==> config.mk <==
export PLATFORM = ihp-sg13g2
export DESIGN_NAME = dcache_l2c_req_ctrl
export DESIGN_NICKNAME = d
export VERILOG_FILES = /design/src/rtl/dcache_l2c_req_ctrl.sv
export SDC_FILE = /design/constraint.sdc
export NUM_CORES = 1
export LEC_CHECK = 0
export BUFFER_PORTS_ARGS = -buffer_cell sg13g2_buf_4
export CAP_MARGIN = 40
export CORE_MARGIN = 24
export CORE_UTILIZATION = 55
export CTS_CLUSTER_SIZE = 5
export DETAILED_ROUTE_END_ITERATION = 8
export PLACE_DENSITY = 0.88
export SYNTH_ARGS = -nofsm -noshare
export SYNTH_HDL_FRONTEND = slang
export SYNTH_SLANG_ARGS = --single-unit
==> constraint.sdc <==
create_clock -name clk_i -period 1.8 [get_ports clk_i]
set_input_delay 0.18 -clock clk_i [delete_from_list [all_inputs] [get_ports clk_i]]
set_output_delay 0.18 -clock clk_i [all_outputs]
set_load 0.02 [all_outputs]
==> src/rtl/dcache_l2c_req_ctrl.sv <==
// L1 D-cache miss-request controller: marks the next ready MSHR line, issues it to L2C,
// buffers L2C answers in a 2-entry refill FIFO and drops answers that are stale after a flush.
module dcache_l2c_req_ctrl #(
    parameter int LINE_ADDR_W = 26,
    parameter int LINE_W      = 512,
    parameter int MAX_PENDING = 4,
    parameter int CNT_W       = $clog2(MAX_PENDING + 1)
) (
    input  logic                   clk_i,
    input  logic                   rst_ni,
    input  logic                   flush_i,
    input  logic                   mshr_req_available_i,
    input  logic [LINE_ADDR_W-1:0] mshr_line_addr_i,
    input  logic                   mshr_add_i,
    output logic                   mshr_put_wait_o,
    output logic                   l2c_req_valid_o,
    input  logic                   l2c_req_ready_i,
    output logic [LINE_ADDR_W-1:0] l2c_req_line_addr_o,
    input  logic                   l2c_ans_valid_i,
    output logic                   l2c_ans_ready_o,
    input  logic [LINE_ADDR_W-1:0] l2c_ans_line_addr_i,
    input  logic [LINE_W-1:0]      l2c_ans_line_i,
    output logic                   refill_valid_o,
    input  logic                   refill_ready_i,
    output logic [LINE_ADDR_W-1:0] refill_line_addr_o,
    output logic [LINE_W-1:0]      refill_line_o,
    output logic [CNT_W-1:0]       inflight_o
);

    typedef enum logic {IDLE, ISSUE} state_e;

    localparam logic [CNT_W-1:0] MAX_CNT = CNT_W'(MAX_PENDING);
    localparam logic [CNT_W-1:0] ONE     = CNT_W'(1);

    state_e                 state_q, state_d;
    logic [LINE_ADDR_W-1:0] req_addr_q;
    logic [CNT_W-1:0]       inflight_q, inflight_d;
    logic [CNT_W-1:0]       discard_q, discard_d;
    logic                   mark, req_fire, ans_fire, push, pop;

    logic [LINE_ADDR_W-1:0] buf_addr_q [2];
    logic [LINE_W-1:0]      buf_line_q [2];
    logic                   wr_ptr_q, rd_ptr_q;
    logic [1:0]             cnt_q;

    // MSHR add and clr_all beat put_wait inside the MSHR, so marking must yield to them.
    always_comb begin
        state_d         = state_q;
        mark            = 1'b0;
        l2c_req_valid_o = 1'b0;
        req_fire        = 1'b0;
        case (state_q)
            IDLE: begin
                mark = mshr_req_available_i && !mshr_add_i && !flush_i && (inflight_q < MAX_CNT);
                if (mark) state_d = ISSUE;
            end
            ISSUE: begin
                l2c_req_valid_o = 1'b1;
                req_fire        = l2c_req_ready_i;
                if (l2c_req_ready_i) state_d = IDLE;
            end
            default: state_d = IDLE;
        endcase
    end

    assign mshr_put_wait_o     = mark;
    assign l2c_req_line_addr_o = req_addr_q;

    assign l2c_ans_ready_o = (discard_q != '0) || (cnt_q != 2'd2);
    assign ans_fire        = l2c_ans_valid_i && l2c_ans_ready_o;
    assign push            = ans_fire && (discard_q == '0) && !flush_i;
    assign pop             = (cnt_q != 2'd0) && refill_ready_i;

    // A request still waiting in ISSUE at flush time will be issued later, so its answer is stale too.
    always_comb begin
        inflight_d = inflight_q;
        if (req_fire) inflight_d = inflight_d + ONE;
        if (ans_fire) inflight_d = inflight_d - ONE;
        discard_d = discard_q;
        if (flush_i)
            discard_d = inflight_d + (((state_q == ISSUE) && !l2c_req_ready_i) ? ONE : '0);
        else if (ans_fire && (discard_q != '0))
            discard_d = discard_q - ONE;
    end

    always_ff @(posedge clk_i or negedge rst_ni) begin
        if (!rst_ni) begin
            state_q    <= IDLE;
            req_addr_q <= '0;
            inflight_q <= '0;
            discard_q  <= '0;
        end else begin
            state_q    <= state_d;
            inflight_q <= inflight_d;
            discard_q  <= discard_d;
            if (mark) req_addr_q <= mshr_line_addr_i;
        end
    end

    always_ff @(posedge clk_i or negedge rst_ni) begin
        if (!rst_ni) begin
            for (int i = 0; i < 2; i++) begin
                buf_addr_q[i] <= '0;
                buf_line_q[i] <= '0;
            end
            wr_ptr_q <= 1'b0;
            rd_ptr_q <= 1'b0;
            cnt_q    <= 2'd0;
        end else if (flush_i) begin
            wr_ptr_q <= 1'b0;
            rd_ptr_q <= 1'b0;
            cnt_q    <= 2'd0;
        end else begin
            if (push) begin
                buf_addr_q[wr_ptr_q] <= l2c_ans_line_addr_i;
                buf_line_q[wr_ptr_q] <= l2c_ans_line_i;
                wr_ptr_q             <= ~wr_ptr_q;
            end
            if (pop) rd_ptr_q <= ~rd_ptr_q;
            case ({push, pop})
                2'b10:   cnt_q <= cnt_q + 2'd1;
                2'b01:   cnt_q <= cnt_q - 2'd1;
                default: cnt_q <= cnt_q;
            endcase
        end
    end

    assign refill_valid_o     = (cnt_q != 2'd0);
    assign refill_line_addr_o = buf_addr_q[rd_ptr_q];
    assign refill_line_o      = buf_line_q[rd_ptr_q];
    assign inflight_o         = inflight_q;

    // An answer with nothing in flight means the L2C side lost track of requests.
    assert property (@(posedge clk_i) disable iff (!rst_ni) !(ans_fire && (inflight_q == '0)));

endmodule

==> results of run 1 <==
[cells in the mapped netlist (2+ instances only)]
master	number	area [sq um]
a21oi_1	4	36.3
a221oi_1	2	29.0
and2_1	3	27.2
buf_1	45	327
buf_16	80	3630
buf_2	27	245
buf_4	3	43.5
buf_8	46	1090
dfrbpq_1	1113	54500
inv_1	3	16.3
mux2_1	1643	29800
nand2_1	6	43.5
nand2b_1	6	54.4
nor2_1	8	58.1
nor2b_1	5	45.4
nor3_1	3	27.2
nor3_2	2	32.7
o21ai_1	3	27.2
xnor2_1	6	87.1
xor2_1	3	43.5
[cells by family (layout without fill, tap and decap cells)]
group,count (synthesis),count (layout),share of synthesized area
XOR/XNOR,9,9,0.00145
flip-flops,1113,1113,0.604
multiplexers,1643,1643,0.330
buffers and inverters,204,2547,0.0592
AND/OR/NAND/NOR,41,41,0.00418
other,0,1,0
AO/OA/AOI/OAI,10,10,0.00117
[worst paths after layout]
kind	start	to	slack (ns)	depth (start not counted)
worst max-delay path	discard_q[1]$_DFFE_PN0P_	buf_line_q[132]$_DFFE_PN0P_	-0.04	10
worst min-delay path	mshr_req_available_i	l2c_req_line_addr_o[5]$_DFFE_PN0P_	0.25	5
worst max register to register	discard_q[1]$_DFFE_PN0P_	buf_line_q[132]$_DFFE_PN0P_	-0.04	10
worst min register to register	buf_line_q[500]$_DFFE_PN0P_	buf_line_q[500]$_DFFE_PN0P_	0.31	1
max in group asynchronous	rst_ni	buf_line_q[135]$_DFFE_PN0P_	0.34	7
min in group asynchronous	rst_ni	buf_line_q[138]$_DFFE_PN0P_	0.40	2
[metrics by stage]
step | power (mW) | cell area [sq um] | hold WS (ns) | setup TNS (ns) | setup slack (ns)
4_1_cts | 108 | 128000 | 0.0202 | 0 | 0.000276
6_report | 113 | 129000 | 0.253 | -0.155 | -0.0432
3_5_place_dp | 75.4 | 107000 | 0.309 | 0 | 0.00610
3_3_place_gp | 74.6 | 107000 | 0.308 | 0 | 0.193
2_1_floorplan | 62.4 | 90300 | 0.277 | 0 | 0.501
5_1_grt | 115 | 129000 | 0.169 | -2.17 | -0.0702
[sequential cells by signal, summed over array words and instances, names as in the netlist, 2 cells and up]
signal	flops
l2c_req_line_addr_o	26
inflight_o	3
buf_line_q	1024
discard_q	3
cnt_q	2
buf_addr_q	52
[power by group]
part / switching [mW] / internal (mW) / total (mW)
registers: 5.10 / 46.6 / 51.7
logic: 14.0 / 14.9 / 28.9
clock network: 10.6 / 22.0 / 32.6
total: 29.7 / 83.5 / 113
[per-layer routing]
metal   GRT usage  vias up  routed length, um
Metal1          -    16600                  -
Metal2      0.503    22600             171000
Metal3      0.247     3708             122000
Metal4     0.0335       79              42800
Metal5   0.000662        -                859
[repair_timing]
action	CTS	global route
gates resized for setup	48	53
hold buffers	570	0
pin swaps	0	1
setup buffers	0	5
cloned	0	0
setup endpoints to repair	182	321
endpoints found under the hold margin	1110	0
[worst min-delay path: cells and delay by family]
kind | cells | cell delay (ns)
buf+inv | 3 | 0.28
mux | 1 | 0.11
simple gates | 1 | 0.04
[final cells by class]
cell class,count,area [sq um]
Sequential cell,1113,54500
Fill cell,4150,33600
Timing Repair Buffer,2270,31400
Multi-Input combinational cell,1703,30400
Clock buffer,273,12400
Inverter,3,16.3
Clock inverter,1,7.26
Antenna cell,1,5.44
==> impl_summary.txt, run 1 <==
----------------------------------------------------
[Global route]
  Overall overflow remaining after global route ... 0
  Vias in the first global route ... 40.6k
  First-pass GRT wire length ... 420 mm
  Number of antenna violations at the first check in global routing ... 2
  Global-route total usage across every layer ... 0.189
  Pin count of the biggest net entering global routing ... 17

[Outcome]
  Result of the run ... finished with violations
  Failing checks ... max-fanout violations, negative setup slack

[Floorplan]
  Die height ... between 400 and 500 um
  Number of top-level design ports ... ~1.1k
  DIE WIDTH ... 453 um
  Area enclosed by the die boundary ... 205000 sq um
  Floorplan Core Area ... 162000 sq um
  Cell Rows ... 106
  Tap cell count ... 0
  Effective utilization at floorplan ... 0.556

[STA]
  Final worst path period share ... 1.02
  Final number of setup-violating endpoints ... 14
  Post-route setup slack ... -0.0432 ns
  Clock tree skew after final layout ... 0.0213 ns
  Max-fanout violation count ... 1
  Actual transition at the worst max-transition pin ... 0.420 ns
  Count of final max-slew check failures ... 0
  Endpoints failing hold ... 0
  Final period demand of the worst path ... 1.84 ns
  Fmax achieved ... 543 MHz
  Worst slew margin relative to its limit ... 0.832

[Route]
  Vias ... 42.9k
  Antenna-violating nets left ... 0
  Final WL ... 337 mm
  Drt drc ... 0
  Iter 0 DRT Violations ... 5338
  Number of vias per cell ... 8.00
  Routed wirelength normalized by instance count ... 62.8 um
  First-pass iteration count of the detailed router ... 7

[Synth]
  Cells after synthesis ... 3020
  Post-Synthesis Net Count ... 3592
  Post-synthesis cell area ... ~90000 sq um
  Number of flip-flops and latches in the synthesized netlist ... 1113
  Top FF cell, synth ... dfrbpq_1
  Sequential cell area fraction in the yosys report ... 0.604
  Warning count from the yosys run ... 1
  Number of different library cells in the post-synthesis netlist ... 29
  Per-instance average area after synthesis ... 29.9 sq um

[Layout]
  Fraction of layout instances using a drive strength above 1 ... 0.308
  Area growth syn-to-layout ... 42.6%
  Post-route insts no fill ... ~5.4k
  Final Util ... 0.793
  Commonest cells after routing, fill and taps aside ... mux2_1 (1643), buf_4 (1188), dfrbpq_1 (1112)
  Total Nets Final ... roughly 6k
  Commonest non-fill, non-tap cell in the layout ... mux2_1

[Place]
  Total half-perimeter wirelength after legalization and detailed placement ... 180 mm
  Gpl congestion ... 0.643
  Quantity of I/O buffers inserted on ports ... 1142
  Number of cells in the design after placement ... about 4.5k

[Setup path]
  Required time at the worst-slack endpoint ... 2.09 ns
  Cells traversed along the worst timing path ... nor2_2, nand2_2, or3_2, nor3_2, buf_8, buf_8, buf_4, buf_2, buf_1, mux2_1
  Max stage delay cell, worst path ... dfrbpq_1
  Critical path type ... reg2reg
  Critical Path Source Type ... flop
  Maximum fanout along the worst path ... 8
  CP endpoint kind ... flop
  Cell class contributing the biggest share of worst-path delay ... buffers and inverters
  Data arrival at the endpoint of the critical path ... around 2.1 ns
  Crit path buf inv count ... 5
  Largest incremental delay on the critical path ... approximately 0.24 ns
  Cell repeated most along the worst path ... buf_8

[Clock network]
  Clock tree from TritonCTS ... built
  Clock Tree Root ... buf_16
  Clock slew at reported path FFs ... 0.02 ns
  Number of buffers inserted during clock tree synthesis ... roughly 270
  Clock tree sinks ... 1113
  # H-tree levels ... 5
  CTS Buffer Depth ... 4
  Worst-skew pair later-pin latency ... 0.43 ns

[Power and ir drop]
  Maximum vdd drop ... between 10 and 15 mV
  Static Leakage ... 3840 nW
  Power density relative to cell area ... 879 nW/um^2

[Hold path]
  Hold Path Class ... in2reg

[Job]
  Max capacitance violation total ... 0

----------------------------------------------------
Note: power is estimated with default switching activity, not from simulation.
==> run 2, diff against run 1 <==
--- a/config.mk
+++ b/config.mk
@@ -7,6 +7,7 @@
 export LEC_CHECK = 0
 export BUFFER_PORTS_ARGS = -buffer_cell sg13g2_buf_4
 export CAP_MARGIN = 40
+export CORE_ASPECT_RATIO = 1.25
 export CORE_MARGIN = 24
 export CORE_UTILIZATION = 55
 export CTS_CLUSTER_SIZE = 5
==> impl_summary.txt, run 2 (synthesized netlist as in run 1, its figures left out) <==
----------------------------------------------------
[Floorplan]
  Cell Rows ... 119
  Number of top-level design ports ... about 1.1k
  Die height ... 501 um
  Floorplan Core Area ... 163000 sq um
  Tap cell count ... 0
  Area enclosed by the die boundary ... 206000 sq um
  DIE WIDTH ... 410 um
  Effective utilization at floorplan ... 0.554

[Layout]
  Total Nets Final ... 5936
  Commonest non-fill, non-tap cell in the layout ... mux2_1
  FILL cells ... approximately 4.1k
  Fraction of layout instances using a drive strength above 1 ... 0.309
  Flip-flop count of the largest register after layout ... around 1k
  Biggest register ... buf_line_q
  Commonest cells after routing, fill and taps aside ... mux2_1 (1642), buf_4 (1179), dfrbpq_1 (1112)
  Flip-flop and latch area ... 54500 sq um
  Final Util ... 0.790
  Area growth syn-to-layout ... 42.7%
  Post-Layout Inst Area ... roughly 130000 sq um
  Multi-input gate area in the final layout ... 30400 sq um

[Power and ir drop]
  Maximum vdd drop ... 9.32 mV
  Internal Power ... 83.5 mW
  Fraction of power consumed by sequential logic ... 0.456
  Part of the power in the clock network ... 0.288
  Comb pwr share ... 0.256
  Static Leakage ... ~4000 nW
  Power density relative to cell area ... 880 nW/um^2
  Switching power total ... 29.9 mW
  Post-route total power ... 113 mW
  Switching power as a share of total power ... 0.264

[Clock network]
  CTS Buffer Depth ... 4
  Worst-skew pair later-pin latency ... 0.43 ns
  Clock slew at reported path FFs ... 0.02 ns
  # H-tree levels ... 5
  Clock Tree Root ... buf_16
  Number of buffers inserted during clock tree synthesis ... 272
  Clock tree from TritonCTS ... built
  Clock tree sinks ... 1113

[Setup path]
  CP endpoint kind ... flop
  Maximum fanout along the worst path ... 8
  Critical Path Source Type ... flop
  Required time at the worst-slack endpoint ... around 2.1 ns
  Crit path buf inv count ... 5
  Data arrival at the endpoint of the critical path ... 2.08 ns
  Cell class contributing the biggest share of worst-path delay ... buffers and inverters
  Max stage delay cell, worst path ... or3_2
  Critical path type ... reg2reg
  Largest incremental delay on the critical path ... 0.23 ns
  Cells traversed along the worst timing path ... nor2_2, nand2_2, or3_2, nor3_2, buf_1, buf_8, buf_8, buf_2, buf_2, mux2_1

[Global route]
  Global-route total usage across every layer ... 0.191
  Number of antenna violations at the first check in global routing ... 16
  Pin count of the biggest net entering global routing ... 17
  First-pass GRT wire length ... 427 mm
  Vias in the first global route ... just over 40k
  Overall overflow remaining after global route ... 0

[STA]
  Post-route setup slack ... about 0.0060 ns
  Worst slew margin relative to its limit ... 0.850
  Fmax achieved ... 557 MHz
  Max-fanout violation count ... 1
  Count of final max-slew check failures ... 0
  Final worst path period share ... 0.997
  Clock tree skew after final layout ... roughly 0.015 ns
  Endpoints failing hold ... 0
  Final period demand of the worst path ... approximately 1.8 ns
  Actual transition at the worst max-transition pin ... 0.377 ns
  Final number of setup-violating endpoints ... 0

[Place]
  Quantity of I/O buffers inserted on ports ... 1142
  Pre-CTS WS ... 0.0562 ns
  Total half-perimeter wirelength after legalization and detailed placement ... around 180 mm
  Placement Cell Area ... around 110000 sq um
  Gpl congestion ... 0.641

[Route]
  First-pass iteration count of the detailed router ... 5
  Iter 0 DRT Violations ... 5276
  Routed wirelength normalized by instance count ... 63.1 um
  Routed Metal3 length ... 120 mm
  Metal2 routed wirelength after detailed routing ... 172 mm
  Metal4 wire length ... 46.3 mm
  Antenna-violating nets left ... 0
  Number of vias per cell ... roughly 8.0
  Drt drc ... 0
  Final WL ... 339 mm
  Vias ... 42.9k

[Outcome]
  Result of the run ... finished with violations
  Failing checks ... max-fanout violations

[Job]
  Max capacitance violation total ... 0

[Hold path]
  Hold Path Class ... in2reg

----------------------------------------------------
[run 2: cell types whose count changed in the layout (fill, tap and decap cells not counted), moves of 2 or more]
cell and delta:
antennanp +5, buf_16 -2, buf_2 -2, buf_4 -9, buf_8 +14
[run 2: area by class of cell]
| cell class | count | share of cell area |
|---|---|---|
| antenna | 6 | 0.000253 |
| inverter | 3 | 0.000127 |
| sequential | 1113 | 0.423 |
| timing repair buffer | 2271 | 0.244 |
| clock buffer | 273 | 0.0961 |
| clock inverter | 1 | 0.0000563 |
| multi-input combinational | 1703 | 0.236 |
[run 2: layer usage]
| metal | up-vias | GRT usage | part of all wire |
|---|---|---|---|
| Metal1 | 16600 | - | - |
| Metal2 | 22500 | 0.509 | 0.51 |
| Metal3 | 3723 | 0.242 | 0.35 |
| Metal4 | 108 | 0.0465 | 0.14 |
| Metal5 | - | 0.000311 | 0.0029 |
[run 2: tightest hold or removal path, delay by kind of cell]
| family | cells | cell delay [ns] |
|---|---|---|
| mux | 1 | 0.16 |
| simple gates | 1 | 0.10 |
| buf+inv | 1 | 0.06 |
[run 2: worst paths after layout]
| kind | start | endpoint | slack [ns] | cells after the start |
|---|---|---|---|---|
| hold / removal | mshr_req_available_i | l2c_req_line_addr_o[20]$_DFFE_PN0P_ | 0.12 | 3 |
| setup reg to reg | discard_q[1]$_DFFE_PN0P_ | buf_line_q[111]$_DFFE_PN0P_ | 0.006 | 10 |
| setup / recovery | discard_q[1]$_DFFE_PN0P_ | buf_line_q[111]$_DFFE_PN0P_ | 0.006 | 10 |
| min in group asynchronous | rst_ni | buf_line_q[551]$_DFFE_PN0P_ | 0.15 | 2 |
| max in group asynchronous | rst_ni | buf_line_q[213]$_DFFE_PN0P_ | 0.87 | 5 |
| hold reg to reg | buf_line_q[1021]$_DFFE_PN0P_ | buf_line_q[1021]$_DFFE_PN0P_ | 0.31 | 1 |
[run 2: stage by stage]
step / hold slack (ns) / TNS, ns / std cells
after CTS: 0.0535 / -0.557 / 5361
final: 0.118 / 0 / 5370
after detailed placement: 0.309 / 0 / 4517
after global routing: 0.0200 / -2.12 / 5369
after floorplan: 0.277 / 0 / 3020
after global placement: 0.308 / 0 / 4515
[run 2: power groups by stage]
| stage | Combinational, mW | Clock [mW] | Sequential (mW) |
|---|---|---|---|
| 2_1_floorplan | 13.5 | 0 | 48.9 |
| 3_3_place_gp | 25.1 | 0 | 49.6 |
| 3_5_place_dp | 25.5 | 0 | 50.0 |
| 4_1_cts | 27.1 | 31.0 | 50.3 |
| 5_1_grt | 30.0 | 33.1 | 52.0 |
| 6_report | 29.0 | 32.7 | 51.7 |
[run 2: what timing repair did]
item | in CTS | in global routing
resized for setup | 39 | 27
endpoints found under the hold margin | 1110 | 0
hold buffers | 569 | 0
pin swaps | 0 | 1
setup endpoints to repair | 439 | 445
setup buffers | 1 | 3
==> run 3, diff against run 2 <==
--- a/config.mk
+++ b/config.mk
@@ -8,11 +8,10 @@
 export BUFFER_PORTS_ARGS = -buffer_cell sg13g2_buf_4
 export CAP_MARGIN = 40
 export CORE_ASPECT_RATIO = 1.25
-export CORE_MARGIN = 24
-export CORE_UTILIZATION = 55
+export CORE_UTILIZATION = 50
 export CTS_CLUSTER_SIZE = 5
 export DETAILED_ROUTE_END_ITERATION = 8
-export PLACE_DENSITY = 0.88
+export PLACE_DENSITY = 0.85
 export SYNTH_ARGS = -nofsm -noshare
 export SYNTH_HDL_FRONTEND = slang
 export SYNTH_SLANG_ARGS = --single-unit
==> constraint.sdc (replaced) <==
create_clock -name clk_i -period 1.55 [get_ports clk_i]
set_input_delay 0.155 -clock clk_i [delete_from_list [all_inputs] [get_ports clk_i]]
set_output_delay 0.155 -clock clk_i [all_outputs]
set_load 0.02 [all_outputs]
==> impl_summary.txt, run 3 (synthesized netlist as in run 1, its figures left out) <==
----------------------------------------------------
[Setup path]
  Cells traversed along the worst timing path ... nor2_2, nand2_2, or3_1, nor3_2, buf_8, buf_2, buf_8, buf_2, mux2_1
  Worst reg2reg path depth ... 9
  CP endpoint kind ... flop
  Cell class contributing the biggest share of worst-path delay ... buffers and inverters
  Data arrival at the endpoint of the critical path ... 1.87 ns
  Largest incremental delay on the critical path ... 0.22 ns
  Critical path type ... reg2reg
  Crit path buf inv count ... 4
  Register-to-register setup slack ... -0.02 ns
  CP Launch Point ... discard_q[0]$_DFFE_PN0P_
  Required time at the worst-slack endpoint ... 1.85 ns
  Critical Path Source Type ... flop
  Maximum fanout along the worst path ... 7
  Endpoint of the worst-slack reg-to-reg timing path ... buf_line_q[542]$_DFFE_PN0P_
  Crit Reg-Reg Startpoint ... discard_q[0]$_DFFE_PN0P_
  Max stage delay cell, worst path ... mux2_1

[Floorplan]
  Die height ... 510 um
  Effective utilization at floorplan ... 0.503
  DIE WIDTH ... roughly 420 um
  Area enclosed by the die boundary ... 212000 sq um
  Floorplan Core Area ... 179000 sq um
  Tap cell count ... 0
  Cell Rows ... 125
  Number of top-level design ports ... 1143

[Global route]
  Overall overflow remaining after global route ... 0
  Number of antenna violations at the first check in global routing ... 9
  Routing layer with the top usage in global route ... Metal2
  First-pass GRT wire length ... about 400 mm
  Pin count of the biggest net entering global routing ... 17
  Metal3 track demand over resource in global routing ... 0.221
  Global-route total usage across every layer ... 0.172
  GRT Metal4 Usage ... 0.0305
  Vias in the first global route ... 39.7k
  Metal2 track demand over resource in global routing ... 0.460

[Clock network]
  CTS Buffer Depth ... 4
  Clock tree from TritonCTS ... built
  Clock tree sinks ... 1113
  Clock Tree Root ... buf_16
  Worst-skew pair later-pin latency ... 0.44 ns
  # H-tree levels ... 5
  Number of buffers inserted during clock tree synthesis ... between 200 and 300
  Clock slew at reported path FFs ... 0.02 ns

[Route]
  Iter 0 DRT Violations ... 4378
  Drt drc ... 0
  Routed wirelength normalized by instance count ... 57.6 um
  Antenna-violating nets left ... 0
  Final WL ... 311 mm
  Metal2 routed wirelength after detailed routing ... 165 mm
  Number of vias per cell ... 7.57
  Vias ... 40.8k
  First-pass iteration count of the detailed router ... 5
  Routed Metal3 length ... ~110 mm
  Metal4 wire length ... 33.5 mm

[Power and ir drop]
  Maximum vdd drop ... ~26 mV
  Static Leakage ... 4780 nW
  Power density relative to cell area ... 992 nW/um^2
  Post-route total power ... 131 mW

[STA]
  Worst slew margin relative to its limit ... 0.848
  Post-route setup slack ... -0.0227 ns
  Final worst path period share ... 1.01
  Clock tree skew after final layout ... 0.0251 ns
  Fmax achieved ... between 600 and 700 MHz
  Final period demand of the worst path ... 1.57 ns
  Count of final max-slew check failures ... 0
  Max-fanout violation count ... 1
  Actual transition at the worst max-transition pin ... 0.382 ns
  Setup repair after global routing missed its margin ... yes
  Final number of setup-violating endpoints ... 17
  Worst hold margin ... 0.140 ns
  Endpoints failing hold ... 0

[Layout]
  Total Nets Final ... 5965
  Commonest cells after routing, fill and taps aside ... mux2_1 (1541), buf_4 (1124), dfrbpq_1 (1111)
  FILL cells ... 5375
  Biggest register ... buf_line_q
  Multi-input gate area in the final layout ... slightly above 30000 sq um
  Flip-flop count of the largest register after layout ... 1024
  Commonest non-fill, non-tap cell in the layout ... mux2_1
  Post-Layout Inst Area ... 132000 sq um
  Fraction of layout instances using a drive strength above 1 ... 0.342
  Flip-flop and latch area ... 54500 sq um
  Area growth syn-to-layout ... 46.7%

[Hold path]
  Hold Path Class ... in2reg
  WHS Path Cells ... 4
  Startpoint of the worst hold path ... mshr_req_available_i
  Hold-critical path endpoint ... l2c_req_line_addr_o[17]$_DFFE_PN0P_

[Place]
  Quantity of I/O buffers inserted on ports ... 1142
  Placement Cell Area ... roughly 110000 sq um
  Gpl congestion ... 0.633
  Total half-perimeter wirelength after legalization and detailed placement ... 178 mm

[Outcome]
  Failing checks ... max-fanout violations, negative setup slack
  Result of the run ... finished with violations

[Job]
  Max capacitance violation total ... 0

----------------------------------------------------
[run 3: cell types whose count changed in the layout (fill, tap and decap cells not counted), moves of 5 or more]
cell / delta
antennanp: -5
buf_1: -60
buf_16: +44
buf_2: -25
buf_4: -55
buf_8: +125
mux2_1: -101
mux2_2: +101
[run 3: stage by stage]
stage | setup TNS [ns] | util | setup WS [ns] | cells
after floorplan | 0 | - | 0.251 | 3020
after global placement | 0 | 0.598 | 0.0664 | 4512
after detailed placement | 0 | 0.598 | 0.0333 | 4513
after CTS | -8.77 | 0.731 | -0.0634 | 5372
after global routing | -40.42 | 0.739 | -0.141 | 5394
final | -0.198 | 0.739 | -0.0227 | 5394
[run 3: tightest hold or removal path, cell delays in order]
cell and delay (ns):
buf_4 0.06, nand2_2 0.04, buf_4 0.13, mux2_1 0.11
[run 3: worst max-delay path by stage]
stage	to	cells past startpoint
after global routing	refill_line_o[263]	6
final	buf_line_q[542]$_DFFE_PN0P_	9
after floorplan	buf_line_q[171]$_DFFE_PN0P_	11
after CTS	refill_line_o[503]	6
after detailed placement	buf_line_q[588]$_DFFE_PN0P_	9
after global placement	buf_line_q[801]$_DFFE_PN0P_	9
[run 3: timing repair]
action                                  4_1_cts  5_1_grt
setup buffers                                16       21
endpoints found under the setup margin      489      654
gates resized for setup                     293      155
hold buffers                                569        0
endpoints found under the hold margin      1112        0
pin swaps                                     0        1
[run 3: area by class of cell]
type	instances	share of cell area
antenna	1	0.0000411
multi-input combinational	1703	0.231
clock inverter	1	0.0000548
timing repair buffer	2300	0.264
sequential	1113	0.412
clock buffer	273	0.0935
inverter	3	0.000123
[run 3: layer usage]
| layer | up-vias | share of wire |
|---|---|---|
| Metal1 | 16600 | - |
| Metal2 | 21400 | 0.53 |
| Metal3 | 2737 | 0.36 |
| Metal4 | 65 | 0.11 |
| Metal5 | - | 0.0020 |
[run 3: power breakdown]
| group | switching, mW | total (mW) | internal (mW) |
|---|---|---|---|
| combinational | 15.8 | 34.4 | 18.7 |
| sequential | 5.43 | 59.5 | 54.1 |
| clock | 12.0 | 37.5 | 25.6 |
